<file path="src/rtl/muldiv_unit_pkg.sv">
// Shared definitions for the RV32M multiply/divide unit: funct3 opcodes,
// FSM state encodings and operand-signedness helpers.
package muldiv_unit_pkg;

   localparam int REG_DATA_WIDTH = 32;
   localparam int RS_WIDTH       = 5;

   localparam logic [6:0] FUNCT7_MULDIV = 7'b0000001;

   typedef enum logic [2:0] {
      MULDIV_MUL    = 3'b000,
      MULDIV_MULH   = 3'b001,
      MULDIV_MULHSU = 3'b010,
      MULDIV_MULHU  = 3'b011,
      MULDIV_DIV    = 3'b100,
      MULDIV_DIVU   = 3'b101,
      MULDIV_REM    = 3'b110,
      MULDIV_REMU   = 3'b111
   } muldiv_op_e;

   typedef enum logic [1:0] {
      MD_IDLE = 2'b00,
      MD_CALC = 2'b01,
      MD_DONE = 2'b10
   } md_state_e;

   // MUL's low half is sign-agnostic, so it is treated as unsigned.
   function automatic logic rs1_signed(input logic [2:0] f3);
      return (f3 == MULDIV_MULH) || (f3 == MULDIV_MULHSU) ||
             (f3 == MULDIV_DIV)  || (f3 == MULDIV_REM);
   endfunction

   function automatic logic rs2_signed(input logic [2:0] f3);
      return (f3 == MULDIV_MULH) || (f3 == MULDIV_DIV) || (f3 == MULDIV_REM);
   endfunction

endpackage

</file>
<file path="src/rtl/muldiv_step.sv">
// One iteration of the unsigned datapath: shift-add multiply or restoring
// divide over the packed {high, low} accumulator.
module muldiv_step #(
   parameter int XLEN = 32
) (
   input  logic              is_div,
   input  logic [2*XLEN-1:0] acc,
   input  logic [XLEN-1:0]   operand,
   output logic [2*XLEN-1:0] acc_next
);

   logic [XLEN:0] sum;
   logic [XLEN:0] trial;

   // Divide keeps {remainder, quotient}; multiply keeps {partial, multiplier}.
   always_comb begin
      sum   = {1'b0, acc[2*XLEN-1:XLEN]} + (acc[0] ? {1'b0, operand} : {(XLEN+1){1'b0}});
      trial = acc[2*XLEN-1:XLEN-1] - {1'b0, operand};
      if (is_div) begin
         if (trial[XLEN])
            acc_next = {acc[2*XLEN-2:0], 1'b0};
         else
            acc_next = {trial[XLEN-1:0], acc[XLEN-2:0], 1'b1};
      end else begin
         acc_next = {sum, acc[XLEN-1:1]};
      end
   end

endmodule

</file>
<file path="src/rtl/muldiv_unit.sv">
// Iterative RV32M multiply/divide unit with FSM, counter and sign fix-up.
// Define MULDIV_FAST_MUL_EN for a single-cycle combinational multiplier.
module muldiv_unit
   import muldiv_unit_pkg::*;
#(
   parameter int XLEN = REG_DATA_WIDTH
) (
   input  logic                clk,
   input  logic                rst,
   input  logic                start,
   input  logic [2:0]          funct3,
   input  logic [XLEN-1:0]     rs1_data,
   input  logic [XLEN-1:0]     rs2_data,
   input  logic [RS_WIDTH-1:0] rd_in,
   input  logic                flush,
   output logic                busy,
   output logic                done,
   output logic [XLEN-1:0]     result,
   output logic [RS_WIDTH-1:0] rd_out,
   output logic                regwrite_out
);

   localparam int CW = $clog2(XLEN + 1);
   localparam logic [XLEN-1:0] MIN_INT = {1'b1, {(XLEN-1){1'b0}}};

   md_state_e         state, state_next;
   logic [2:0]        op_q;
   logic              neg_res_q, neg_rem_q;
   logic [XLEN-1:0]   operand_q;
   logic [2*XLEN-1:0] acc_q, acc_next;
   logic [CW-1:0]     count_q;

   logic              accept, neg1, neg2, div_zero, div_ovf, fast_mul, fast_path;
   logic [XLEN-1:0]   mag1, mag2, fast_result;

   function automatic logic [XLEN-1:0] fixup(input logic [2:0] op, input logic neg_res,
                                             input logic neg_rem, input logic [2*XLEN-1:0] val);
      logic [2*XLEN-1:0] prod;
      logic [XLEN-1:0]   quo, rem;
      prod = neg_res ? -val : val;
      quo  = neg_res ? -val[XLEN-1:0] : val[XLEN-1:0];
      rem  = neg_rem ? -val[2*XLEN-1:XLEN] : val[2*XLEN-1:XLEN];
      if (!op[2])
         return (op == MULDIV_MUL) ? prod[XLEN-1:0] : prod[2*XLEN-1:XLEN];
      return op[1] ? rem : quo;
   endfunction

   assign accept   = (state == MD_IDLE) && start && !flush;
   assign neg1     = rs1_signed(funct3) && rs1_data[XLEN-1];
   assign neg2     = rs2_signed(funct3) && rs2_data[XLEN-1];
   assign mag1     = neg1 ? -rs1_data : rs1_data;
   assign mag2     = neg2 ? -rs2_data : rs2_data;
   assign div_zero = funct3[2] && (rs2_data == '0);
   assign div_ovf  = funct3[2] && !funct3[0] && (rs1_data == MIN_INT) && (rs2_data == '1);

`ifdef MULDIV_FAST_MUL_EN
   logic [2*XLEN-1:0] fast_prod;
   assign fast_prod = {{XLEN{1'b0}}, mag1} * {{XLEN{1'b0}}, mag2};
   assign fast_mul  = !funct3[2];
`else
   assign fast_mul  = 1'b0;
`endif

   assign fast_path = div_zero || div_ovf || fast_mul;

   // Results for ops that complete in a single cycle.
   always_comb begin
      fast_result = '0;
      if (div_zero)
         fast_result = funct3[1] ? rs1_data : {XLEN{1'b1}};
      else if (div_ovf)
         fast_result = funct3[1] ? {XLEN{1'b0}} : MIN_INT;
`ifdef MULDIV_FAST_MUL_EN
      else
         fast_result = fixup(funct3, neg1 ^ neg2, neg1, fast_prod);
`endif
   end

   muldiv_step #(.XLEN(XLEN)) u_step (
      .is_div   (op_q[2]),
      .acc      (acc_q),
      .operand  (operand_q),
      .acc_next (acc_next)
   );

   always_ff @(posedge clk) begin
      if (!rst)
         state <= MD_IDLE;
      else
         state <= state_next;
   end

   always_comb begin
      state_next = state;
      case (state)
         MD_IDLE: if (accept) state_next = fast_path ? MD_DONE : MD_CALC;
         MD_CALC: begin
            if (flush)
               state_next = MD_IDLE;
            else if (count_q == CW'(1))
               state_next = MD_DONE;
         end
         MD_DONE: state_next = MD_IDLE;
         default: state_next = MD_IDLE;
      endcase
   end

   // The last step's output is fixed up directly so the result lands with DONE.
   always_ff @(posedge clk) begin
      if (!rst) begin
         result    <= '0;
         rd_out    <= '0;
         count_q   <= '0;
         acc_q     <= '0;
         operand_q <= '0;
         op_q      <= '0;
         neg_res_q <= 1'b0;
         neg_rem_q <= 1'b0;
      end else begin
         case (state)
            MD_IDLE: begin
               if (accept) begin
                  op_q      <= funct3;
                  rd_out    <= rd_in;
                  neg_res_q <= neg1 ^ neg2;
                  neg_rem_q <= neg1;
                  operand_q <= mag2;
                  acc_q     <= {{XLEN{1'b0}}, mag1};
                  count_q   <= CW'(XLEN);
                  if (fast_path)
                     result <= fast_result;
               end
            end
            MD_CALC: begin
               if (!flush) begin
                  acc_q   <= acc_next;
                  count_q <= count_q - CW'(1);
                  if (count_q == CW'(1))
                     result <= fixup(op_q, neg_res_q, neg_rem_q, acc_next);
               end
            end
            default: ;
         endcase
      end
   end

   assign busy         = (state == MD_CALC) || accept;
   assign done         = (state == MD_DONE);
   assign regwrite_out = done && (rd_out != '0);

endmodule

</file>
<file path="config.mk">
export PLATFORM = asap7
export DESIGN_NAME = muldiv_unit
export DESIGN_NICKNAME = d
export VERILOG_FILES = /design/src/rtl/muldiv_unit_pkg.sv /design/src/rtl/muldiv_step.sv /design/src/rtl/muldiv_unit.sv
export SDC_FILE = /design/constraint.sdc
export NUM_CORES = 1
export LEC_CHECK = 0
export ABC_AREA = 1
export BUFFER_PORTS_ARGS = -buffer_cell BUFx2_ASAP7_75t_R
export CAP_MARGIN = 25
export CORE_MARGIN = 2
export CORE_UTILIZATION = 38
export CORNER = TC
export DETAILED_ROUTE_END_ITERATION = 8
export MAX_ROUTING_LAYER = M5
export PLACE_DENSITY = 0.61
export SLEW_MARGIN = 25
export SYNTH_ARGS = -nofsm -noshare
export SYNTH_HDL_FRONTEND = slang
export SYNTH_SLANG_ARGS = --single-unit
export TNS_END_PERCENT = 5
</file>
<file path="constraint.sdc">
# times in ps, capacitances in fF
create_clock -name clk -period 798 [get_ports clk]
set_input_delay 39.9 -clock clk [delete_from_list [all_inputs] [get_ports clk]]
set_output_delay 39.9 -clock clk [all_outputs]
set_load 2 [all_outputs]
</file>
; Word-level counts from Yosys, hierarchy flattened
; Index checks and enable logic that the tools add are counted.
; W data, S select, Z words.
[totals]
ff_bits = 146
[classes]
add_sub_neg = 8
n_eq_ne = 14
n_mux = 37
bitwise = 1
n_reduce_logical = 27
[ops]
columns = operator, count
row1 = $mux W32, 17
row2 = $mux W64, 5
row3 = $neg A32 Y32, 4
row4 = $pmux W64 S2, 1
row5 = $eq A32 B32 Y1 const B, 2
row6 = $neg A64 Y64, 1
row7 = $pmux W32 S2, 1
row8 = $add A32 B33 Y33, 1
row9 = $sub A33 B32 Y33, 1
row10 = $logic_not A32 Y1, 1
row11 = $mux W6, 2
row12 = $pmux W6 S2, 1
row13 = $logic_and A1 B1 Y1, 9
row14 = $mux W2, 4
row15 = $logic_or A1 B1 Y1, 7
row16 = $eq A3 B3 Y1 const B, 2
row17 = $eq A6 B1 Y1 const B, 1
row18 = $ne A2 B2 Y1 const B, 3
row19 = $sub A6 B1 Y6 const B, 1
row20 = $mux W1, 5
row21 = $reduce_and A5 Y1, 1
row22 = $reduce_bool A5 Y1, 1
row23 = $pmux W2 S2, 1
row24 = $reduce_and A2 Y1, 2
row25 = other kinds (12), 13

; Longest topological paths before layout
; Gate-level depths: netlist (run 1).
[depth]
word_depth = 11
ltp_mapped = 26
depth_no_buf = 25

; By module
; Synthesis (run 1) repeated with hierarchy kept, for this count alone.
[unflattened]
cells_unflattened = 3081
hier_area_um2 = 324.449
[by_module_without_submodules]
columns = module, n_inst, cells_per_inst, area_each_um2
row1 = muldiv_unit, 1, 1883, 205.942
row2 = muldiv_step, 1, 1198, 118.506

; Worst setup path before layout (run 1)
; OpenSTA, ideal clock, no wires.
[synth_path]
path_kind = register to register
start = register acc_q[31]
end = register result[23]
setup_ps = 20.6
arrival_ps = 607.2
required_ps = 777.4
path_slack_ps = 170.2
path_stages_with_launch = 25
n_path_buf = 2
period_less_slack_ps = 627.8
cell_sequence = DFFHQNx1 INVx1 NOR2x1 FAx1 INVx1 AOI21x1 OAI21x1 OAI21x1 NAND2x1 AOI21x1 OAI21x1 NAND2x2 BUFx12f BUFx12f AOI21x1 AOI21x1 NOR2x1 NAND2x1 NOR2x1 AO21x1 NAND2x1 XNOR2x2 OAI21x1 NAND3x1 AOI21x1
[synth_between]
elab_chain_len = 11
elab_cells_between_ends = 16
cone_classes = add/sub (4) / mux (12)
[synth_lines]
columns = item, line
row1 = from (decl), muldiv_unit.sv:30  ; logic [2*XLEN-1:0] acc_q, acc_next;
row2 = from (signal assigned), muldiv_unit.sv:128  ; acc_q <= {{XLEN{1'b0}}, mag1};
row3 = from (signal assigned), muldiv_unit.sv:136  ; acc_q <= acc_next;
row4 = $sub A33 B32 Y33, muldiv_step.sv:18  ; trial = acc[2*XLEN-1:XLEN-1] - {1'b0, operand};
row5 = $mux W64, muldiv_step.sv:20  ; if (trial[XLEN])
row6 = $mux W64 (*), muldiv_step.sv:19  ; if (is_div) begin
row7 = $neg A64 Y64, muldiv_unit.sv:40  ; prod = neg_res ? -val : val;
row8 = $mux W64, muldiv_unit.sv:40
row9 = $mux W32, muldiv_unit.sv:44  ; return (op == MULDIV_MUL) ? prod[XLEN-1:0] : prod[2*XLEN-1:XLEN];
row10 = $mux W32, muldiv_unit.sv:43  ; if (!op[2])
row11 = $mux W32 (*), muldiv_unit.sv:45  ; return op[1] ? rem : quo;
row12 = $mux W32 (*), muldiv_unit.sv:138  ; if (count_q == CW'(1))
row13 = $mux W32 (*), muldiv_unit.sv:135  ; if (!flush) begin
row14 = $pmux W32 S2 (*), muldiv_unit.sv:120  ; case (state)
row15 = to (signal assigned), muldiv_unit.sv:131  ; result <= fast_result;
row16 = to (signal assigned), muldiv_unit.sv:139  ; result <= fixup(op_q, neg_res_q, neg_rem_q, acc_next);
row17 = to (decl), muldiv_unit.sv:18  ; output logic [XLEN-1:0] result,
; Mark *: on every way between the ends. The rest lies on a longest branch, timed or not. The select of a mux whose other input is x is not followed.
; A chain may end at the register's enable or synchronous reset.

; Worst setup path after layout (run 1)
[layout_path]
start = register acc_q[31]
end = register result[28]
; The elaborated chain is that of the path after synthesis.

==> flow_summary_export.csv, run 1 <==
group,metric,value,unit
outcome,status,"completed",
timing,totalNegativeSetupSlack,0,ps
synth,ys_seq_area_share,13.2,%
clock_tree,htree_levels,4,
clock_tree,clock-sinks,146,
clock_tree,cts_tree,"done",
placement,globalplace.congestion,0.728,
hold_path,hold_depth,4,
clock_tree,clockBufferDepth,2,
route,wirelength,9770,um
synth,syn_area_per_cell,0.105,um^2
route,vias_per_cell,7.80,
timing,fmax,1330,MHz
critical_path,regToRegStartpoint,"acc_q[31]",
global_route,grt_max_degree,73,
critical_path,crit_path_start_kind,"register",
route,highest-signal-layer,"M5",
route,ant_nets,0,
floorplanning,pin_count,116,
final_layout,drive_above_1_share,24.2,%
synth,synthCells,3060,
critical_path,worst-setup-path-type,"register to register",
synth,yosys_warnings,1,
route,firstDrtPassIters,4,
clock_tree,cts-buffers-inserted,17,
critical_path,worstPathMaxFanout,23,
timing,rsz0062_at_grt,"false",
floorplanning,placementRows,107,
critical_path,worstPathArrival,826,ps
job,max-cap-violations,0,
hold_path,hold_end,"acc_q[9]",
route,route.m3.wl,4790,um
critical_path,ff2ff_path_depth,25,
global_route,grt_pass1_vias,22813,
route,vias,26564,
clock_tree,clk_pin_slew,14,ps
clock_tree,insertion_delay,85,ps
route,wl_m2,3790,um
power_and_ir_drop,p_per_area,2990,nW/um^2
synth,syn_nets,3138,
hold_path,hold_start,"rs1_data[9]",
synth,synth_top_area_cell,"DFFHQNx1",
final_layout,final_nets,3204,
floorplanning,dieArea,1100,um^2
global_route,grt_util_all_layers,13.5,%
placement,numPortBuffers,115,
critical_path,timing.rr.end,"result[28]",
final_layout,antenna_cells,0,
timing,clock_skew,7.40,ps
clock_tree,ctsResizeCount,0,
hold_path,hold_class,"input port to register",
route,drc,0,
synth,synth_area,322,um^2
global_route,grt_pass1_wl,14000,um
route,wl_m4,1000,um
floorplanning,die_h,33.1,um
final_layout,area_growth,5.70,%
floorplanning,core_area,838,um^2
timing,slew_viol_final,0,
floorplanning,start_util,38.4,%
global_route,grt_overflow_total,0,
placement,dp_hpwl,8080,um
timing,period_needed,753,ps
timing,timing.final.hold_violations,0,
synth,synthTopCellsByArea,"DFFHQNx1, AOI21x1, NOR2x1",
timing,max_slew.worst_pin.slew,239,ps
power_and_ir_drop,ir_drop,0.00171,V
synth,ys_types,45,
clock_tree,clock-root-buffer,"BUFx8",
timing,hold-worst-slack,8.94,ps
timing,fin_crit_sh,94.3,%
synth,synth-seq-cells,146,
floorplanning,die_w,33.1,um
critical_path,end_kind,"register",
route,post_drt_wl_per_cell,2.87,um
critical_path,cp.required,872,ps
timing,setup_violations,0,
critical_path,reg2reg_slack,45,ps
synth,synth_top_area_share,13.2,%
route,drtIter0Drc,421,
power_and_ir_drop,p_leak,0.320,uW
timing,relSlewSlack,25.2,%
==> synthesized netlist by cell type, drive strengths merged <==
library cell and n:
AOI211 8, AND2 129, BUF 147, AO21 247, NAND3 21, AO32 10
OR2 15, INV 434, AND5 10, AOI22 4, OAI21 255, AOI21 313
AND3 77, FA 2, OA211 6, OAI22 5, OA21 157, OR5 1
NOR2 387, AO22 28, OR3 32, AND4 16, NAND2 387, OA22 3
OR4 7, NOR3 23, XOR2 140, DFFHQN 146, AOI221 11, XNOR2 39
==> flip-flops by register name, summed over array words and instances, names as in the netlist <==
name / cells
acc_q: 64
count_q: 6
neg_rem_q: 1
neg_res_q: 1
op_q: 3
operand_q: 32
rd_out: 5
result: 32
state: 2
==> worst max path at each step <==
stage	from	to	slack, ps	depth (start not counted)
final	acc_q[31]	result[28]	45	25
after global placement	acc_q[31]	result[24]	62	25
after detailed placement	acc_q[31]	result[24]	52	25
after floorplan	acc_q[31]	result[23]	170	24
after global routing	acc_q[31]	result[28]	18	25
after CTS	acc_q[31]	result[28]	49	25
==> placed cells by master (no fill, tap or decap), drive strengths merged <==
| cell type | n |
|---|---|
| OAI22 | 5 |
| AOI21 | 313 |
| AOI221 | 11 |
| AOI22 | 4 |
| NAND3 | 21 |
| XNOR2 | 39 |
| OAI21 | 255 |
| INV | 441 |
| OA211 | 6 |
| AND3 | 77 |
| FA | 2 |
| OR4 | 7 |
| AO32 | 10 |
| OR3 | 32 |
| OR2 | 15 |
| AND5 | 10 |
| AND2 | 129 |
| AOI211 | 8 |
| DFFHQN | 146 |
| AO22 | 28 |
| NAND2 | 387 |
| OA22 | 3 |
| AO21 | 247 |
| OR5 | 1 |
| OA21 | 157 |
| AND4 | 16 |
| NOR2 | 387 |
| BUF | 217 |
| NOR3 | 23 |
| XOR2 | 140 |
| CKINVDC | 2 |
==> worst max-delay path, stage by stage (launching register included) <==
cell and delay (ps):
DFFHQNx1 67, INVx1 31, NOR2x1 24, FAx1 56, INVx1 23, AOI21x1 18
OAI21x1 13, OAI21x1 23, NAND2x1 14, AOI21x1 19, OAI21x1 35, NAND2x2 82
BUFx3 58, AOI21x1 16, AOI21x1 25, NOR2x1 22, NAND2x1 27, INVx1 21
NAND2x2 22, NOR2x2 23, INVx1 16, OAI21x1 12, XOR2x2 38, OAI21x1 11
NAND3x1 21, AOI21x1 15
==> cells by family (layout without fill, tap and decap cells) <==
kind of cell | Yosys count | after routing | share of synthesized area (%)
buffers and inverters | 581 | 660 | 10.0
AOI/OAI and AO/OA | 1047 | 1047 | 35.7
and+or+nand+nor | 1105 | 1105 | 31.9
DFF | 146 | 146 | 13.2
xor gates and xnor gates | 179 | 179 | 8.98
adders and majority gates | 2 | 2 | 0.127
==> what timing repair did <==
item	CTS	global route
setup buffers	0	0
hold buffers	42	0
endpoints found under the hold margin	30	0
==> where the power goes <==
group	internal [uW]	switching, uW	total [uW]
clock	196	115	311
combinational	175	274	449
sequential	238	18.4	257
total	609	407	1020
==> routing by layer <==
layer	track usage, %	vias to the layer above
M1	-	10093
M2	24.2	14863
M7	-	-
M3	21.2	1462
M6	-	0
M4	3.07	146
M5	1.81	0
==> area by class of cell <==
cell class                      instances  area (um^2)
Fill cell                            4613          498
Multi-Input combinational cell       2333          247
Sequential cell                       146         42.6
Inverter                              434         19.3
Timing Repair Buffer                  194         15.0
Tap cell                              268         7.81
Clock buffer                           23         7.06
Clock inverter                          9         1.33
==> per-stage QoR <==
stage                     setup WS (ps)  instances  utilization (%)  power [uW]  cell area (um^2)
final                              45.3       3407             40.6        1020               340
after global routing               17.6       3407             40.6        1040               340
after CTS                          49.0       3405             40.6        1010               340
after detailed placement           51.7       3331             39.2         703               328
after global placement             61.7       3331             39.2         702               328
after floorplan                     170       3060                -         637               322
No activity file was read; power rests on OpenSTA's default activity.
==> run 2: changes to the inputs <==
- BUFFER_PORTS_ARGS: -buffer_cell BUFx2_ASAP7_75t_R -> unset
- DONT_BUFFER_PORTS: unset -> 1
- PLACE_DENSITY: 0.61 -> 0.6
- RECOVER_POWER: unset -> 25
==> run 2 against run 1 <==
Against the previous run:
- maximum frequency increased by 1.2%
- clock-buffer cell count decreased by 3
- non-clock buffer count increased by 1
- largest cell class unchanged
- worst hold slack got worse by 3.7 ps
- sequential share of layout area about the same
- register-to-register slack improved by 9 ps
- utilization about the same
- sequential power about the same
- cell count about the same
- largest power group unchanged
- global-route usage increased by 0.44 points
- clock power decreased by 3%
- highest routed layer unchanged
==> flow_summary_export.csv, run 2 (synthesized netlist as in run 1, its figures left out) <==
group,metric,value,unit
outcome,status,"completed",
clock_tree,clockBufferDepth,2,
floorplanning,die_w,33.1,um
timing,timing.final.hold_violations,0,
final_layout,final_common_cell,"INVx1",
critical_path,crit_path_start_kind,"register",
final_layout,fillCellCount,4505,
global_route,grt_pass1_wl,14400,um
clock_tree,cts_tree,"done",
job,max-cap-violations,0,
floorplanning,core_area,838,um^2
floorplanning,pin_count,116,
final_layout,finalNonFillerCells,3408,
final_layout,drive_above_1_share,24.2,%
timing,max_slew.worst_pin.slew,262,ps
clock_tree,htree_levels,4,
timing,fmax,1340,MHz
clock_tree,clock-root-buffer,"BUFx8",
timing,period_needed,744,ps
floorplanning,dieArea,1100,um^2
clock_tree,insertion_delay,85,ps
clock_tree,clock-sinks,146,
placement,placed_cell_area,320,um^2
final_layout,antenna_cells,0,
clock_tree,clk_pin_slew,14,ps
critical_path,end_kind,"register",
timing,fin_ws,54.0,ps
critical_path,worstPathArrival,812,ps
power_and_ir_drop,p_per_area,2960,nW/um^2
final_layout,final_nets,3205,
clock_tree,cts_setup_buffers,0,
placement,dp_cells,3214,
critical_path,worstPathMaxFanout,34,
final_layout,mostFrequentLayoutCells,"INVx1, NOR2x1, NAND2x1",
route,post_drt_wl_per_cell,2.96,um
critical_path,cpPeakStageDelay,67,ps
final_layout,area_growth,5.81,%
final_layout,fin_area,340,um^2
clock_tree,hold_buffers,162,
critical_path,cpMostUsedCell,"AOI21x1",
hold_path,hold_class,"input port to register",
critical_path,slowest_stage,"DFFHQNx1",
global_route,grt_max_degree,76,
route,drtIter0Drc,399,
global_route,grt_util_all_layers,14.0,%
route,firstDrtPassIters,4,
global_route,grt_pass1_vias,23066,
route,vias,27120,
power_and_ir_drop,ir_drop,0.00199,V
timing,clock_skew,8.67,ps
critical_path,cp_cell_sequence,"INVx1 -> NOR2x1 -> FAx1 -> INVx1 -> AOI21x1 -> OAI21x1 -> OAI21x1 -> NAND2x1 -> AOI21x1 -> OAI21x1 -> NAND2x2 -> BUFx6f -> AOI21x1 -> AOI21x1 -> NOR2x1 -> NAND2x1 -> NOR2x1 -> AO21x1 -> NAND2x1 -> XNOR2x2 -> OAI21x1 -> NAND3x1 -> AOI21x1",
power_and_ir_drop,p_leak,0.319,uW
timing,setup_violations,0,
route,wirelength,10100,um
critical_path,worst-setup-path-type,"register to register",
floorplanning,placementRows,107,
route,vias_per_cell,7.96,
timing,slew_viol_final,0,
power_and_ir_drop,finalPower,1010,uW
critical_path,cp.required,866,ps
timing,relSlewSlack,18.1,%
global_route,grt_overflow_total,0,
placement,globalplace.congestion,0.727,
final_layout,max_flop_register,"acc_q",
floorplanning,die_h,33.1,um
clock_tree,cts-buffers-inserted,17,
route,ant_nets,0,
floorplanning,start_util,38.4,%
placement,dp_hpwl,8070,um
route,drc,0,
final_layout,largest_reg_flops,64,
timing,rsz0062_at_grt,"false",
timing,fin_crit_sh,93.2,%
timing,totalNegativeSetupSlack,0,ps
placement,dp_worst_setup_slack,70.0,ps
final_layout,reg_top3,"acc_q: 64 flops, operand_q: 32 flops, result: 32 flops",
placement,numPortBuffers,0,
## run 2: changes by cell type in the layout (fill, tap and decap cells not counted)
cell,delta
INVx5,-1
CKINVDCx6p67,+2
BUFx24,-1
INVx8,+1
BUFx4f,-1
INVx3,+1
BUFx3,-8
BUFx6f,+5
BUFx2,+4
BUFx8,+1
BUFx10,-2
## run 2: critical path: cells and delay by family, from the launching register on
kind,cells,cell delay [ps]
and+or+nand+nor,8,198
adders and majority gates,1,57
DFF,1,67
xor gates and xnor gates,1,40
buffers and inverters,3,97
AOI/OAI and AO/OA,10,241
## run 2: metrics by stage
step | utilization, % | hold WS (ps)
after floorplan | - | 47.0
after detailed placement | 38.2 | 47.3
after global routing | 40.6 | 0.466
final | 40.6 | 5.22
after CTS | 40.6 | 0.00600
after global placement | 38.2 | 47.2
## run 2: routing by layer
metal  up-vias  wire, um  global-route usage, %
M1       10099         -                      -
M7           -         0                      -
M6           0         0                      -
M4         176      1290                   4.16
M2       15101      3990                   25.7
M5           0       259                   2.20
M3        1744      4570                   20.3
## run 2: layout make-up
| class | count | area [um^2] | area share [%] |
|---|---|---|---|
| flip-flops and latches | 146 | 42.6 | 12.5 |
| clock inverters | 12 | 2.14 | 0.630 |
| multi-input cells | 2333 | 247 | 72.5 |
| well taps | 268 | 7.81 | 2.30 |
| inverters | 434 | 19.3 | 5.68 |
| repair buffers | 195 | 15.3 | 4.50 |
| clock buffers | 20 | 6.30 | 1.85 |
## run 2: worst paths after layout
path / slack [ps] / to / start / cells after the start
max: 54 / result[23] / acc_q[31] / 23
min: 5 / operand_q[22] / rs2_data[21] / 3
max reg2reg: 54 / result[23] / acc_q[31] / 23
min reg2reg: 62 / acc_q[6] / acc_q[6] / 1
## run 2: power breakdown
part	switching [uW]	total [uW]	internal, uW	leakage, uW
clock	122	301	179	0.0116
combinational	271	448	177	0.274
sequential	19.5	257	238	0.0327
total	412	1010	594	0.319
